[src/rtl/p1v_plug_pkg.sv]
// Shared types and default timing constants for the Prop plug host link.
package p1v_plug_pkg;

    localparam int unsigned CLK_HZ           = 160_000_000;
    localparam int unsigned BAUD             = 115_200;
    localparam int unsigned DEF_CLKS_PER_BIT = (CLK_HZ + (BAUD / 2)) / BAUD;
    localparam int unsigned DEF_RESET_CYCLES = 16_000;
    localparam int unsigned DEF_BOOT_WAIT    = 14_400_000;

    typedef enum logic [2:0] {
        ST_TX_IDLE   = 3'd0,
        ST_RST_PULSE = 3'd1,
        ST_BOOT_WAIT = 3'd2,
        ST_START     = 3'd3,
        ST_DATA      = 3'd4,
        ST_STOP      = 3'd5
    } plug_state_t;

    function automatic int unsigned max_u(input int unsigned a, input int unsigned b);
        return (a > b) ? a : b;
    endfunction

endpackage

[src/rtl/p1v_bit_timer.sv]
// UART bit-period timer: counts 0..CLKS_PER_BIT-1 while running and flags the last cycle.
module p1v_bit_timer #(
    parameter int unsigned CLKS_PER_BIT = 1389
) (
    input  logic clock_160,
    input  logic inp_resn,
    input  logic clear,
    input  logic run,
    output logic bit_done
);

    localparam int unsigned    CNT_W = $clog2(CLKS_PER_BIT);
    localparam logic [CNT_W-1:0] LAST = CNT_W'(CLKS_PER_BIT - 1);

    logic [CNT_W-1:0] cnt_q;
    logic [CNT_W-1:0] cnt_d;

    always_comb begin
        cnt_d = cnt_q;
        if (clear) begin
            cnt_d = '0;
        end else if (run) begin
            cnt_d = (cnt_q == LAST) ? '0 : cnt_q + CNT_W'(1);
        end
    end

    always_ff @(posedge clock_160 or negedge inp_resn) begin
        if (!inp_resn) begin
            cnt_q <= '0;
        end else begin
            cnt_q <= cnt_d;
        end
    end

    assign bit_done = run & ~clear & (cnt_q == LAST);

endmodule

[src/rtl/prop_plug_host.sv]
// Host side of the Prop plug: timed Propeller reset, boot-ROM wait, then 8N1 byte serializer.
module prop_plug_host
    import p1v_plug_pkg::*;
#(
    parameter int unsigned CLKS_PER_BIT = DEF_CLKS_PER_BIT,
    parameter int unsigned RESET_CYCLES = DEF_RESET_CYCLES,
    parameter int unsigned BOOT_WAIT    = DEF_BOOT_WAIT
) (
    input  logic       clock_160,
    input  logic       inp_resn,
    input  logic       reset_req,
    input  logic [7:0] in_data,
    input  logic       in_valid,
    output logic       in_ready,
    output logic       tx,
    output logic       resn_out,
    output logic       busy
);

    localparam int unsigned      SEQ_W     = $clog2(max_u(RESET_CYCLES, BOOT_WAIT) + 1);
    localparam logic [SEQ_W-1:0] RST_LAST  = SEQ_W'(RESET_CYCLES - 1);
    localparam logic [SEQ_W-1:0] BOOT_LAST = SEQ_W'(BOOT_WAIT - 1);

    plug_state_t      state_q;
    plug_state_t      state_d;
    logic [7:0]       shift_q;
    logic [7:0]       shift_d;
    logic [2:0]       bit_idx_q;
    logic [2:0]       bit_idx_d;
    logic [SEQ_W-1:0] seq_cnt_q;
    logic [SEQ_W-1:0] seq_cnt_d;
    logic             tx_q;
    logic             tx_d;
    logic             resn_out_q;
    logic             resn_out_d;
    logic             in_ready_q;
    logic             in_ready_d;
    logic             busy_q;
    logic             busy_d;

    logic frame_active;
    logic bit_done;

    assign frame_active = (state_q == ST_START) || (state_q == ST_DATA) || (state_q == ST_STOP);

    // Timer restarts at zero on every accept because it is held clear outside a frame.
    p1v_bit_timer #(
        .CLKS_PER_BIT(CLKS_PER_BIT)
    ) u_bit_timer (
        .clock_160 (clock_160),
        .inp_resn  (inp_resn),
        .clear     (reset_req | ~frame_active),
        .run       (frame_active),
        .bit_done  (bit_done)
    );

    always_ff @(posedge clock_160 or negedge inp_resn) begin
        if (!inp_resn) begin
            state_q <= ST_TX_IDLE;
        end else begin
            state_q <= state_d;
        end
    end

    // Next state and datapath; reset_req overrides any handshake or frame in flight.
    always_comb begin
        state_d   = state_q;
        shift_d   = shift_q;
        bit_idx_d = bit_idx_q;
        seq_cnt_d = seq_cnt_q;
        if (reset_req) begin
            state_d   = ST_RST_PULSE;
            bit_idx_d = '0;
            seq_cnt_d = '0;
        end else begin
            unique case (state_q)
                ST_TX_IDLE: begin
                    if (in_valid && in_ready_q) begin
                        shift_d   = in_data;
                        bit_idx_d = '0;
                        state_d   = ST_START;
                    end
                end
                ST_RST_PULSE: begin
                    if (seq_cnt_q == RST_LAST) begin
                        seq_cnt_d = '0;
                        state_d   = ST_BOOT_WAIT;
                    end else begin
                        seq_cnt_d = seq_cnt_q + SEQ_W'(1);
                    end
                end
                ST_BOOT_WAIT: begin
                    if (seq_cnt_q == BOOT_LAST) begin
                        seq_cnt_d = '0;
                        state_d   = ST_TX_IDLE;
                    end else begin
                        seq_cnt_d = seq_cnt_q + SEQ_W'(1);
                    end
                end
                ST_START: begin
                    if (bit_done) begin
                        state_d = ST_DATA;
                    end
                end
                ST_DATA: begin
                    if (bit_done) begin
                        if (bit_idx_q == 3'd7) begin
                            state_d = ST_STOP;
                        end else begin
                            bit_idx_d = bit_idx_q + 3'd1;
                            shift_d   = {1'b0, shift_q[7:1]};
                        end
                    end
                end
                ST_STOP: begin
                    if (bit_done) begin
                        state_d = ST_TX_IDLE;
                    end
                end
                default: begin
                    state_d = ST_TX_IDLE;
                end
            endcase
        end
    end

    // Outputs are decoded from the next state so they change on the same edge as the state.
    always_comb begin
        tx_d       = 1'b1;
        resn_out_d = 1'b1;
        in_ready_d = 1'b0;
        busy_d     = 1'b1;
        unique case (state_d)
            ST_TX_IDLE: begin
                in_ready_d = 1'b1;
                busy_d     = 1'b0;
            end
            ST_RST_PULSE: resn_out_d = 1'b0;
            ST_START:     tx_d       = 1'b0;
            ST_DATA:      tx_d       = shift_d[0];
            default: begin
                tx_d = 1'b1;
            end
        endcase
    end

    always_ff @(posedge clock_160 or negedge inp_resn) begin
        if (!inp_resn) begin
            shift_q    <= '0;
            bit_idx_q  <= '0;
            seq_cnt_q  <= '0;
            tx_q       <= 1'b1;
            resn_out_q <= 1'b1;
            in_ready_q <= 1'b0;
            busy_q     <= 1'b0;
        end else begin
            shift_q    <= shift_d;
            bit_idx_q  <= bit_idx_d;
            seq_cnt_q  <= seq_cnt_d;
            tx_q       <= tx_d;
            resn_out_q <= resn_out_d;
            in_ready_q <= in_ready_d;
            busy_q     <= busy_d;
        end
    end

    assign tx       = tx_q;
    assign resn_out = resn_out_q;
    assign in_ready = in_ready_q;
    assign busy     = busy_q;

endmodule

[config.mk]
export PLATFORM = ihp-sg13g2
export DESIGN_NAME = prop_plug_host
export DESIGN_NICKNAME = d
export VERILOG_FILES = /design/src/rtl/p1v_plug_pkg.sv /design/src/rtl/p1v_bit_timer.sv /design/src/rtl/prop_plug_host.sv
export SDC_FILE = /design/constraint.sdc
export NUM_CORES = 1
export LEC_CHECK = 0
export BUFFER_PORTS_ARGS = -buffer_cell sg13g2_buf_1
export CAP_MARGIN = 10
export CORE_MARGIN = 20
export CORE_UTILIZATION = 52
export DETAILED_ROUTE_END_ITERATION = 8
export GPL_TIMING_DRIVEN = 0
export HOLD_SLACK_MARGIN = 0.08
export PLACE_DENSITY = 0.82
export RECOVER_POWER = 50
export SKIP_LAST_GASP = 1
export SLEW_MARGIN = 40
export SYNTH_ARGS = -nofsm -noshare
export SYNTH_HDL_FRONTEND = slang
export SYNTH_HIERARCHICAL = 1
export SYNTH_SLANG_ARGS = --single-unit
[constraint.sdc]
create_clock -name clock_160 -period 2 [get_ports clock_160]
set_input_delay 0 -clock clock_160 [delete_from_list [all_inputs] [get_ports clock_160]]
set_output_delay 0 -clock clock_160 [all_outputs]
set_load 0.01 [all_outputs]
# [Word-level counts from Yosys, hierarchy flattened]
# Index checks and enable logic that the tools add are counted.
[word_totals] ff_bits=53 inputBits=12 out_inout_bits=4 word_cells=78
[op_classes] bitwise=6 n_addsub=3 mux=30 reduce_logical=11 eq_ne=18
[ops] operator="$mux W24" count=3
[ops] operator="$pmux W24 S2" count=1
[ops] operator="$mux W3" count=12
[ops] operator="$mux W11" count=3
[ops] operator="$add A24 B1 Y24 const B" count=1
[ops] operator="$eq A24 B14 Y1 const B" count=1
[ops] operator="$eq A24 B24 Y1 const B" count=1
[ops] operator="$mux W8" count=3
[ops] operator="$pmux W3 S6" count=1
[ops] operator="$pmux W8 S2" count=1
[ops] operator="$eq A3 B3 Y1 const B" count=4
[ops] operator="$add A11 B1 Y11 const B" count=1
[ops] operator="$eq A11 B11 Y1 const B" count=1
[ops] operator="$eq A3 B2 Y1 const B" count=3
[ops] operator="$ne A3 B3 Y1 const B" count=3
[ops] operator="$eq A3 B1 Y1 const B" count=2
[ops] operator="$logic_not A3 Y1" count=2
[ops] operator="$ne A2 B2 Y1 const B" count=3
[ops] operator="$pmux W3 S2" count=1
[ops] operator="$reduce_bool A3 Y1" count=2
[ops] operator="$reduce_and A5 Y1" count=1
[ops] operator="$mux W1" count=4
[ops] operator="$reduce_and A4 Y1" count=1
[ops] operator="$reduce_bool A2 Y1" count=2
[ops] operator="other kinds (7)" count=11

# [Longest topological paths before layout]
# Gate-level depths: netlist (run 1).
[depth] ltp_word=13 depth_mapped=12 depth_no_buf=11

# [By module]
# The synthesis (run 1) kept the hierarchy.
[modules_own_cells] module="prop_plug_host" area_per_inst_um2=3987.7 instances=1 cells_each=238 seq_area_each_um2=2057.5
[modules_own_cells] module="p1v_bit_timer" area_per_inst_um2=1050.5 instances=1 cells_each=64 seq_area_each_um2=538.9

# [Least setup slack after synthesis (run 1)]
# No wires, ideal clock.
[synth_timing] path_type="register to register" from="register state_q[0]" to="register tx_q, in the netlist tx" stages_incl_launch_ff=12 t_required_ns=1.877 synth_period_minus_slack_ns=1.917 setup_ns=0.123 path_buffers=2 path_slack_ns=0.083 arrival_time_ns=1.794 cell_sequence="dfrbpq_1 buf_1 inv_1 o21ai_1 nand2_1 nor3_1 inv_1 nor4_1 buf_1 a22oi_1 and3_1 mux2_2"
[synth_between] elab_chain_cells=13 word_cells_on_any_way=28 classes_between="eq/ne: 7; mux: 13; bitwise: 5; reduce/logical: 3"
[synth_rtl] element="start: declaration" line="prop_plug_host.sv:24" text="plug_state_t state_q;"
[synth_rtl] element="start signal: assignment" line="prop_plug_host.sv:61" text="state_q <= state_d;"
[synth_rtl] element="$eq A3 B2 Y1 or $eq A3 B3 Y1 (tied branches)" line="prop_plug_host.sv:44" text="assign frame_active = (state_q == ST_START) || (state_q == ST_DATA) || (state_q == ST_STOP);"
[synth_rtl] element="$logic_or A1 B1 Y1" line="prop_plug_host.sv:44"
[synth_rtl] element="$logic_or A1 B1 Y1 *" line="prop_plug_host.sv:44"
[synth_rtl] element="named net frame_active" line="prop_plug_host.sv:41" text="logic frame_active;"
[synth_rtl] element="$not A1 Y1" line="prop_plug_host.sv:52" text=".clear (reset_req | ~frame_active),"
[synth_rtl] element="$or A1 B1 Y1" line="prop_plug_host.sv:52"
[synth_rtl] element="$not A1 Y1" line="p1v_bit_timer.sv:35" text="assign bit_done = run & ~clear & (cnt_q == LAST);"
[synth_rtl] element="$and A1 B1 Y1 * (2 in series)" line="p1v_bit_timer.sv:35"
[synth_rtl] element="named net bit_done" line="prop_plug_host.sv:42" text="logic bit_done;"
[synth_rtl] element="$mux W3, on equally long branches" line="prop_plug_host.sv:116, prop_plug_host.sv:101, prop_plug_host.sv:106"
[synth_rtl] element="$pmux W3 S6" line="prop_plug_host.sv:76" text="unique case (state_q)"
[synth_rtl] element="$mux W3" line="prop_plug_host.sv:71" text="if (reset_req) begin"
[synth_rtl] element="$eq A3 B3 Y1 or $eq A3 B2 Y1 (tied branches)" line="prop_plug_host.sv:133" text="unique case (state_d)"
[synth_rtl] element="$pmux W1 S2 *" line="prop_plug_host.sv:133"
[synth_rtl] element="end signal: assignment" line="prop_plug_host.sv:160" text="tx_q <= tx_d;"
[synth_rtl] element="end: declaration" line="prop_plug_host.sv:32" text="logic tx_q;"
# Mark *: on every way through the listed nets, which the timed path passes. The rest lies on a longest branch. The select of a mux whose other input is x is not followed.
# A chain may end at the register's enable or synchronous reset.

# [Worst setup path after layout (run 1)]
# Ends and elaborated chain as after synthesis.

==> results of run 1 <==
-- routing by layer --
metal,vias to the layer above,GRT usage,part of all wire
Metal2,999,0.159,0.54
Metal3,78,0.0866,0.42
Metal4,0,0.000725,0.047
Metal5,-,0,0
Metal1,1213,-,-
-- area by class of cell --
type,count,area share
buffer,11,0.0217
clock buffer,9,0.0230
clock inverter,3,0.00288
inverter,12,0.0125
multi-input combinational,226,0.402
sequential,53,0.458
timing repair buffer,50,0.0805
-- per-stage QoR --
stage	setup TNS (ns)	total power, mW
finish	0	1.88
global route	-0.0197	1.92
CTS	0	1.89
detailed placement	-4.08	1.50
global placement	-2.53	1.49
floorplan	0	1.47
-- cells in the mapped netlist --
master    count  area (sq um)
nand2_1      29           210
nor2_1       40           290
and3_1        3          38.1
nor4_1        8          87.1
nand3_1      13           118
nor2b_1       6          54.4
nand2b_1      7          63.5
dfrbpq_1     53          2600
and4_1        4          58.1
nor3_1       15           136
buf_1         8          58.1
xor2_1       18           261
inv_2         1          7.26
a21oi_1      15           136
and2_1        3          27.2
nand3b_1      1          12.7
o21ai_1      18           163
a21o_1        1          12.7
or3_1         7          88.9
or3_2         2          29.0
a22oi_1       8          86.8
buf_4         1          14.5
or2_1         4          36.3
inv_1        11          59.9
nand4_1       8          87.1
nor4_2        2          43.5
mux2_2        2          39.9
xnor2_1      12           174
buf_8         2          47.2
-- flip-flops by register name, summed over array words and instances (netlist names) --
register and flops:
bit_idx_q 3, busy 1, in_ready 1, resn_out 1, seq_cnt_q 24, shift_q 8, state_q 3, tx 1
u_bit_timer/cnt_q 11
-- cells by family after synthesis --
| logic type | count (synthesis) | synth area share |
|---|---|---|
| xor+xnor | 30 | 0.0864 |
| mux | 2 | 0.00792 |
| buf+inv | 23 | 0.0371 |
| compound gates | 42 | 0.0792 |
| simple gates | 152 | 0.274 |
| flops | 53 | 0.515 |
-- worst register-to-register path, stage by stage, from the launching register on --
cell and delay [ns]:
dfrbpq_2 0.21, buf_1 0.10, buf_4 0.13, inv_2 0.06, o21ai_1 0.17, buf_2 0.14, nand2b_2 0.07, nor3_2 0.15
inv_2 0.08, nor4_2 0.12, buf_2 0.12, buf_2 0.11, a22oi_1 0.09, and3_1 0.11, mux2_2 0.12
-- power groups by stage --
stage               clock network (mW)  logic (mW)  registers (mW)
finish                           0.390      0.0555            1.43
global route                     0.434      0.0608            1.43
CTS                              0.404      0.0561            1.43
detailed placement                   0      0.0455            1.45
global placement                     0      0.0384            1.45
floorplan                            0      0.0159            1.45
-- how the worst min path moves through the flow --
stage / startpoint / to / slack [ns] / cells after the start
global route: inp_resn / tx / 0.16 / 2
detailed placement: in_data[1] / shift_q[1] / 0.23 / 3
global placement: in_data[5] / shift_q[5] / 0.22 / 3
CTS: in_valid / shift_q[7] / 0.15 / 6
floorplan: inp_resn / bit_idx_q[0] / 0.1 / 0
finish: inp_resn / tx / 0.15 / 2
-- timing repair --
| action | CTS | global route |
|---|---|---|
| hold endpoints to repair | 10 | 0 |
| pin swaps | 1 | 4 |
| setup endpoints to repair | 16 | 13 |
| hold buffers | 9 | 0 |
| setup buffers | 4 | 7 |
| resized for setup | 6 | 8 |
==> results.yml, run 1 <==
power_and_ir_drop:
  p_int_mw: 1.62
  p_switching_mw: 0.255
  switching_share: 0.136
  ir_worst_vdd_mv: 2.32
  clkPwrFrac: 0.208
  pwr-share-seq: 0.763
  pwr-share-comb: 0.030
  p_leak_nw: 249
  p_per_area_nw_per_um2: 330
cells_and_area:
  layout_common_cells: "52 x dfrbpq_1, 43 x buf_1, 40 x nor2_1, 28 x nand2_1"
  ff_latch_area_sq_um: 2600
  drive_gt1_frac: 0.0879
  fill_cells: 475
  final_core_util: 0.614
  num_antenna_cells: 0
  final_net_count: 375
  syn_to_final_growth_pct: 12.7
  layout_commonest_cell: "dfrbpq_1"
  instances_no_fill: 364
  design_area_sq_um: 5680
  multi_input_area_sq_um: 2280
worst_setup_path:
  cp_num_buf_inv: 7
  cp-startpoint: "state_q[0]"
  rr_endpoint: "tx"
  cp-start-kind: "flip-flop"
  crit_end: "tx"
  critPathTopFamily: "buffers and inverters"
  cp_slowest_cell: "dfrbpq_2"
  arrival_ns: 1.98
  critPathMaxStageDelay_ns: 0.21
  worstRegToRegCells: 14
  required_ns: 2.11
  critPathCaptureType: "flip-flop"
  reg2reg_slack_ns: 0.13
  worstSetupPathType: "flip-flop to flip-flop"
  crit_cells: 14
  cp_max_fo: 8
  crit_top_cell: "buf_2"
  r2r-start: "state_q[0]"
  worstPathCellList: "buf_1 > buf_4 > inv_2 > o21ai_1 > buf_2 > nand2b_2 > nor3_2 > inv_2 > nor4_2 > buf_2 > buf_2 > a22oi_1 > and3_1 > mux2_2"
clock_network:
  cts_buffers: 9
  insertion_delay_ns: 0.23
  tritoncts: "built"
  htreeDepth: 3
  cts-root-buf: "buf_4"
  clkTransAtPathRegs_ns: 0.05
  clkSinkCount: 53
  clockBufferDepth: 2
global_route:
  grt_pass1_vias: 2273
  grt_util_all_layers: 0.0593
  grt_pass1_wl_mm: 13.3
  grt_overflow: 0
  grt_max_degree: 9
  antenna_found_initial: 0
route:
  routed_wl_mm: 8.21
  wl_metal3_mm: 3.42
  ant_nets: 0
  via_count: 2290
  via_per_inst: 6.29
  firstDrtPassIters: 4
  wl_metal4_microns: 388
  drtIter0Drc: 154
  metal2_length_mm: 4.41
  drc: 0
  wl_per_cell_microns: 22.6
synthesis:
  syn_area_sq_um: 5040
  ys_types: 29
  avgSynthCellArea_sq_um: 16.7
  yosys_warnings: 4
  synth_nets: 314
  synth_seq_cells: 53
  yosysSeqAreaShare: 0.515
  synthCells: 302
sta:
  setup_violations: 0
  relSlewSlack: 0.860
  min_period_ns: 1.87
  max_freq_mhz: 535
  fin_crit_sh: 0.935
  holdWs_ns: 0.153
  fin_ws_ns: 0.131
  tightest_slew_ns: 0.352
  finClkSkew_ns: 0.00627
  drv_fanout: 0
  finalMaxSlewViolations: 0
  hold_violations: 0
floorplan:
  core_sq_um: 9250
  rows: 25
  io_pins: 16
  dieArea_sq_um: 19200
  die_w_microns: 138
  start_util: 0.545
  tapCellCount: 0
  die_h_microns: 138
placed_design:
  io_buffer_count: 15
  gp_congestion: 0.495
  preCtsSetupSlack_ns: -0.462
  hpwl_mm: 6.00
  post_dp_cell_area_sq_um: 5260
  placedCellCount: 332
outcome:
  outcome: "complete, no violations"
run:
  maxCapViolations: 0
hold_path:
  min_path_type: "input port to async pin"
Power figures use the tool's default switching activity.
==> run 2: changes to the inputs <==
--- a/config.mk
+++ b/config.mk
@@ -9,6 +9,7 @@
 export CAP_MARGIN = 10
 export CORE_MARGIN = 20
 export CORE_UTILIZATION = 52
+export CTS_BUF_LIST = sg13g2_buf_16
 export DETAILED_ROUTE_END_ITERATION = 8
 export GPL_TIMING_DRIVEN = 0
 export HOLD_SLACK_MARGIN = 0.08
==> run 2 against run 1 <==
  * Fmax grew 2.1%
  * Highest routed layer is now Metal5
  * Critical path type unchanged
  * Flip-flop and latch count stayed put
  * Power up 31%
==> results.yml, run 2 (same netlist as run 1, synthesis figures left out) <==
outcome:
  outcome: "complete, no violations"
route:
  wl_per_cell_microns: 23.4
  firstDrtPassIters: 4
  via_count: 2295
  routed_wl_mm: 8.38
  drc: 0
  via_per_inst: 6.41
  ant_nets: 0
  drtIter0Drc: 212
global_route:
  grt_pass1_vias: 2295
  grt_util_all_layers: 0.0614
  antenna_found_initial: 0
  grt_max_degree: 9
  grt_pass1_wl_mm: 13.7
  grt_overflow: 0
placed_design:
  io_buffer_count: 15
  gp_congestion: 0.495
  preCtsSetupSlack_ns: -0.462
  hpwl_mm: 6.00
  placedCellCount: 332
  post_dp_cell_area_sq_um: 5260
sta:
  hold_violations: 0
  fin_ws_ns: 0.170
  finClkSkew_ns: 0.00331
  tightest_slew_ns: 0.342
  fin_crit_sh: 0.915
  setup_violations: 0
  drv_fanout: 0
  holdWs_ns: 0.0975
  rsz0062_at_grt: "false"
  finalMaxSlewViolations: 0
  min_period_ns: 1.83
  relSlewSlack: 0.864
  max_freq_mhz: 546
floorplan:
  die_w_microns: 138
  die_h_microns: 138
  tapCellCount: 0
  core_sq_um: 9250
  rows: 25
  start_util: 0.545
  dieArea_sq_um: 19200
  io_pins: 16
hold_path:
  min_path_type: "input port to flip-flop"
  min-delay-start: "in_data[7]"
clock_network:
  cts_buffers: 9
  tritoncts: "built"
  clockBufferDepth: 2
  clkTransAtPathRegs_ns: 0.02
  clkSinkCount: 53
  htreeDepth: 3
  insertion_delay_ns: 0.16
  cts-root-buf: "buf_16"
cells_and_area:
  layout_commonest_cell: "dfrbpq_1"
  layout_common_cells: "53 x dfrbpq_1, 41 x buf_1, 40 x nor2_1, 28 x nand2_1"
  fill_cells: 458
  multi_input_area_sq_um: 2280
  design_area_sq_um: 5880
  instances_no_fill: 358
  reg_top3: "seq_cnt_q (24), u_bit_timer/cnt_q (11), shift_q (8)"
  largest_reg_flops: 24
  syn_to_final_growth_pct: 16.6
  num_antenna_cells: 0
  ff_latch_area_sq_um: 2600
  final_net_count: 369
  drive_gt1_frac: 0.0810
  top_register: "seq_cnt_q"
power_and_ir_drop:
  p_per_area_nw_per_um2: 417
  p_leak_nw: 245
  ir_worst_vdd_mv: 4.50
  finalPower_mw: 2.45
worst_setup_path:
  reg2reg_slack_ns: 0.17
  worstSetupPathType: "flip-flop to flip-flop"
  required_ns: 2.04
  r2r-start: "state_q[0]"
  cp-startpoint: "state_q[0]"
  cp-start-kind: "flip-flop"
  cp_max_fo: 8
  arrival_ns: 1.87
  critPathCaptureType: "flip-flop"
run:
  maxCapViolations: 0
[run 2: cell types whose count changed in the layout (fill, tap and decap cells not counted), sizes merged]
cell,delta
buf,-3
dlygate4sd3,-3
[run 2: final timing paths]
path / endpoint / cells past startpoint
max in group asynchronous: shift_q[2] / 4
worst min-delay path: shift_q[7] / 4
worst min register to register: shift_q[1] / 2
worst max register to register: tx / 14
min in group asynchronous: tx / 2
worst max-delay path: tx / 14
[run 2: final cells by class]
| cell class | count | area share |
|---|---|---|
| sequential | 53 | 0.442 |
| multi-input combinational | 226 | 0.389 |
| buffer | 11 | 0.0210 |
| timing repair buffer | 44 | 0.0645 |
| inverter | 12 | 0.0117 |
| clock inverter | 3 | 0.00278 |
| clock buffer | 9 | 0.0695 |
[run 2: what timing repair did]
item / 4_1_cts / 5_1_grt
endpoints found under the setup margin: 16 / 12
hold buffers: 6 / 0
resized for setup: 5 / 4
pin swaps: 1 / 2
setup buffers: 4 / 4
endpoints found under the hold margin: 6 / 0
[run 2: worst max-delay path, cell delays in order (launching register included)]
cell      delay, ns
dfrbpq_1       0.20
buf_1          0.11
buf_2          0.13
inv_1          0.09
o21ai_1        0.10
buf_2          0.12
nand2b_2       0.08
nor3_2         0.15
inv_2          0.07
nor4_2         0.12
buf_2          0.12
buf_2          0.11
a22oi_1        0.09
and3_1         0.10
mux2_2         0.12
[run 2: per-layer routing]
metal	global-route usage	up-vias	wire [microns]
Metal1	-	1198	-
Metal2	0.165	1029	4630
Metal3	0.0892	66	3430
Metal5	0	-	5
Metal4	0.000725	2	315
[run 2: through the flow]
step            util  setup TNS, ns
2_1_floorplan      -              0
3_3_place_gp   0.556          -2.53
3_5_place_dp   0.568          -4.08
4_1_cts        0.631              0
5_1_grt        0.635              0
6_report       0.635              0
[run 2: power by group]
part	switching [mW]	internal, mW
Clock	0.298	0.658
Sequential	0.00394	1.44
Combinational	0.0321	0.0207
Total	0.334	2.11
==> run 3: changes to the inputs <==
--- a/config.mk
+++ b/config.mk
@@ -7,7 +7,6 @@
 export LEC_CHECK = 0
 export BUFFER_PORTS_ARGS = -buffer_cell sg13g2_buf_1
 export CAP_MARGIN = 10
-export CORE_MARGIN = 20
 export CORE_UTILIZATION = 52
 export CTS_BUF_LIST = sg13g2_buf_16
 export DETAILED_ROUTE_END_ITERATION = 8
==> run 3 against run 2 <==
  * Die area down 7.1%
  * Via count down 2.0%
  * Routed wire length down 1.2%
  * Clock power up 1%
  * Design area up 0.31%
  * Clock skew down 0.0020 ns
  * Register-to-register slack worse by 0.05 ns
  * First-iteration DRC count down 14%
  * Worst hold slack about the same
  * Global-route usage up 0.49 points
  * Fmax down 2.6%
==> results.yml, run 3 (same netlist as run 1, synthesis figures left out) <==
outcome:
  outcome: "complete, no violations"
global_route:
  antenna_found_initial: 0
  grt_util_all_layers: 0.0663
  grt_pass1_vias: 2244
  grt_max_degree: 9
  grt_pass1_wl_mm: 13.5
  grt_overflow: 0
worst_setup_path:
  reg2reg_slack_ns: 0.12
  cp_slowest_cell: "dfrbpq_1"
  worstPathCellList: "buf_1 > buf_4 > inv_1 > o21ai_1 > buf_2 > nand2_2 > nor3_2 > inv_2 > nor4_2 > buf_2 > buf_2 > a22oi_1 > and3_1 > mux2_2"
  worstSetupPathType: "flip-flop to flip-flop"
  critPathTopFamily: "buffers and inverters"
  critPathMaxStageDelay_ns: 0.21
  crit_top_cell: "buf_2"
  rr_endpoint: "tx"
  cp-start-kind: "flip-flop"
  r2r-start: "state_q[0]"
  required_ns: 2.04
  worstRegToRegCells: 14
  cp_max_fo: 8
  critPathCaptureType: "flip-flop"
  cp_num_buf_inv: 7
  arrival_ns: 1.92
hold_path:
  min_path_type: "input port to flip-flop"
  min-delay-start: "in_data[0]"
  holdPathEnd: "shift_q[0]"
  holdPathStages: 3
sta:
  max_freq_mhz: 532
  fin_crit_sh: 0.939
  drv_fanout: 0
  hold_violations: 0
  tns_ns: 0
  setup_violations: 0
  fin_ws_ns: 0.122
  relSlewSlack: 0.863
  tightest_slew_ns: 0.344
  finalMaxSlewViolations: 0
  min_period_ns: 1.88
  rsz0062_at_grt: "false"
  finClkSkew_ns: 0.00135
route:
  via_per_inst: 6.26
  routed_wl_mm: 8.28
  firstDrtPassIters: 4
  wl_per_cell_microns: 23.1
  ant_nets: 0
  via_count: 2249
  drtIter0Drc: 182
  drc: 0
clock_network:
  cts_buffers: 9
  clkSinkCount: 53
  clockBufferDepth: 2
  cts-root-buf: "buf_16"
  tritoncts: "built"
  insertion_delay_ns: 0.16
  htreeDepth: 3
  clkTransAtPathRegs_ns: 0.02
floorplan:
  core_sq_um: 9250
  start_util: 0.545
  dieArea_sq_um: 17800
  die_w_microns: 133
  io_pins: 16
  die_h_microns: 133
  rows: 25
  tapCellCount: 0
cells_and_area:
  top_register: "seq_cnt_q"
  fill_cells: 458
  reg_top3: "seq_cnt_q (24), u_bit_timer/cnt_q (11), shift_q (8)"
  largest_reg_flops: 24
  syn_to_final_growth_pct: 17.0
  num_antenna_cells: 0
  layout_commonest_cell: "dfrbpq_1"
  final_core_util: 0.637
  drive_gt1_frac: 0.0836
  layout_common_cells: "53 x dfrbpq_1, 42 x buf_1, 40 x nor2_1, 28 x nand2_1"
  final_net_count: 370
placed_design:
  gp_congestion: 0.486
  hpwl_mm: 5.88
  io_buffer_count: 15
  preCtsSetupSlack_ns: -0.523
power_and_ir_drop:
  switching_share: 0.140
  pwr-share-seq: 0.586
  p_int_mw: 2.11
  ir_worst_vdd_mv: 2.71
  pwr-share-comb: 0.021
  clkPwrFrac: 0.393
  p_per_area_nw_per_um2: 417
  p_switching_mw: 0.343
  p_leak_nw: 243
run:
  maxCapViolations: 0
run 3: cell count changes in the layout (fill, tap and decap cells not counted), sizes merged:
cell / before / now
buf: 58 / 59
run 3: area by class of cell:
| type | instances | area (sq um) | share of cell area |
|---|---|---|---|
| plain buffers | 11 | 122 | 0.0206 |
| clock buffers | 9 | 408 | 0.0693 |
| clock inverters | 3 | 16.3 | 0.00277 |
| inverters | 12 | 68.9 | 0.0117 |
| multi-input cells | 226 | 2290 | 0.388 |
| flip-flops and latches | 53 | 2600 | 0.441 |
| repair buffers | 45 | 394 | 0.0668 |
run 3: worst reg2reg max path, stage by stage, from the launching register on:
cell      delay (ns)
dfrbpq_1        0.21
buf_1           0.11
buf_4           0.12
inv_1           0.07
o21ai_1         0.10
buf_2           0.12
nand2_2         0.09
nor3_2          0.15
inv_2           0.08
nor4_2          0.14
buf_2           0.12
buf_2           0.12
a22oi_1         0.10
and3_1          0.10
mux2_2          0.12
run 3: how the worst max path moves through the flow:
stage,start,end,depth (start not counted)
final,state_q[0],tx,14
after global routing,state_q[0],tx,14
after CTS,state_q[2],tx,14
after detailed placement,state_q[0],tx,13
after global placement,state_q[0],tx,11
after floorplan,state_q[0],tx,11
run 3: power by group through the flow:
| stage | combinational [mW] | sequential, mW | clock (mW) |
|---|---|---|---|
| after detailed placement | 0.0454 | 1.45 | 0 |
| after CTS | 0.0528 | 1.44 | 0.980 |
| after global placement | 0.0383 | 1.45 | 0 |
| final | 0.0528 | 1.44 | 0.966 |
| after global routing | 0.0581 | 1.44 | 1.02 |
| after floorplan | 0.0159 | 1.45 | 0 |
run 3: what timing repair did:
action                                  in CTS  in global routing
hold buffers                                 6                  0
pin swaps                                    2                  2
setup buffers                                4                  4
resized for setup                            5                  6
endpoints found under the hold margin        6                  0
endpoints found under the setup margin      17                 12
run 3: metal layers:
layer | routed length [microns] | part of all wire | track usage
Metal4 | 189 | 0.023 | 0
Metal2 | 4620 | 0.56 | 0.175
Metal3 | 3470 | 0.42 | 0.0992
Metal5 | 0 | 0 | 0
run 3: per-stage QoR:
step / power [mW] / cells / cell area [sq um] / hold WS [ns]
final: 2.46 / 359 / 5890 / 0.0974
after global routing: 2.51 / 359 / 5890 / 0.104
after CTS: 2.47 / 355 / 5840 / 0.0817
after detailed placement: 1.50 / 333 / 5260 / 0.223
after global placement: 1.49 / 317 / 5150 / 0.219
after floorplan: 1.47 / 302 / 5040 / 0.0970
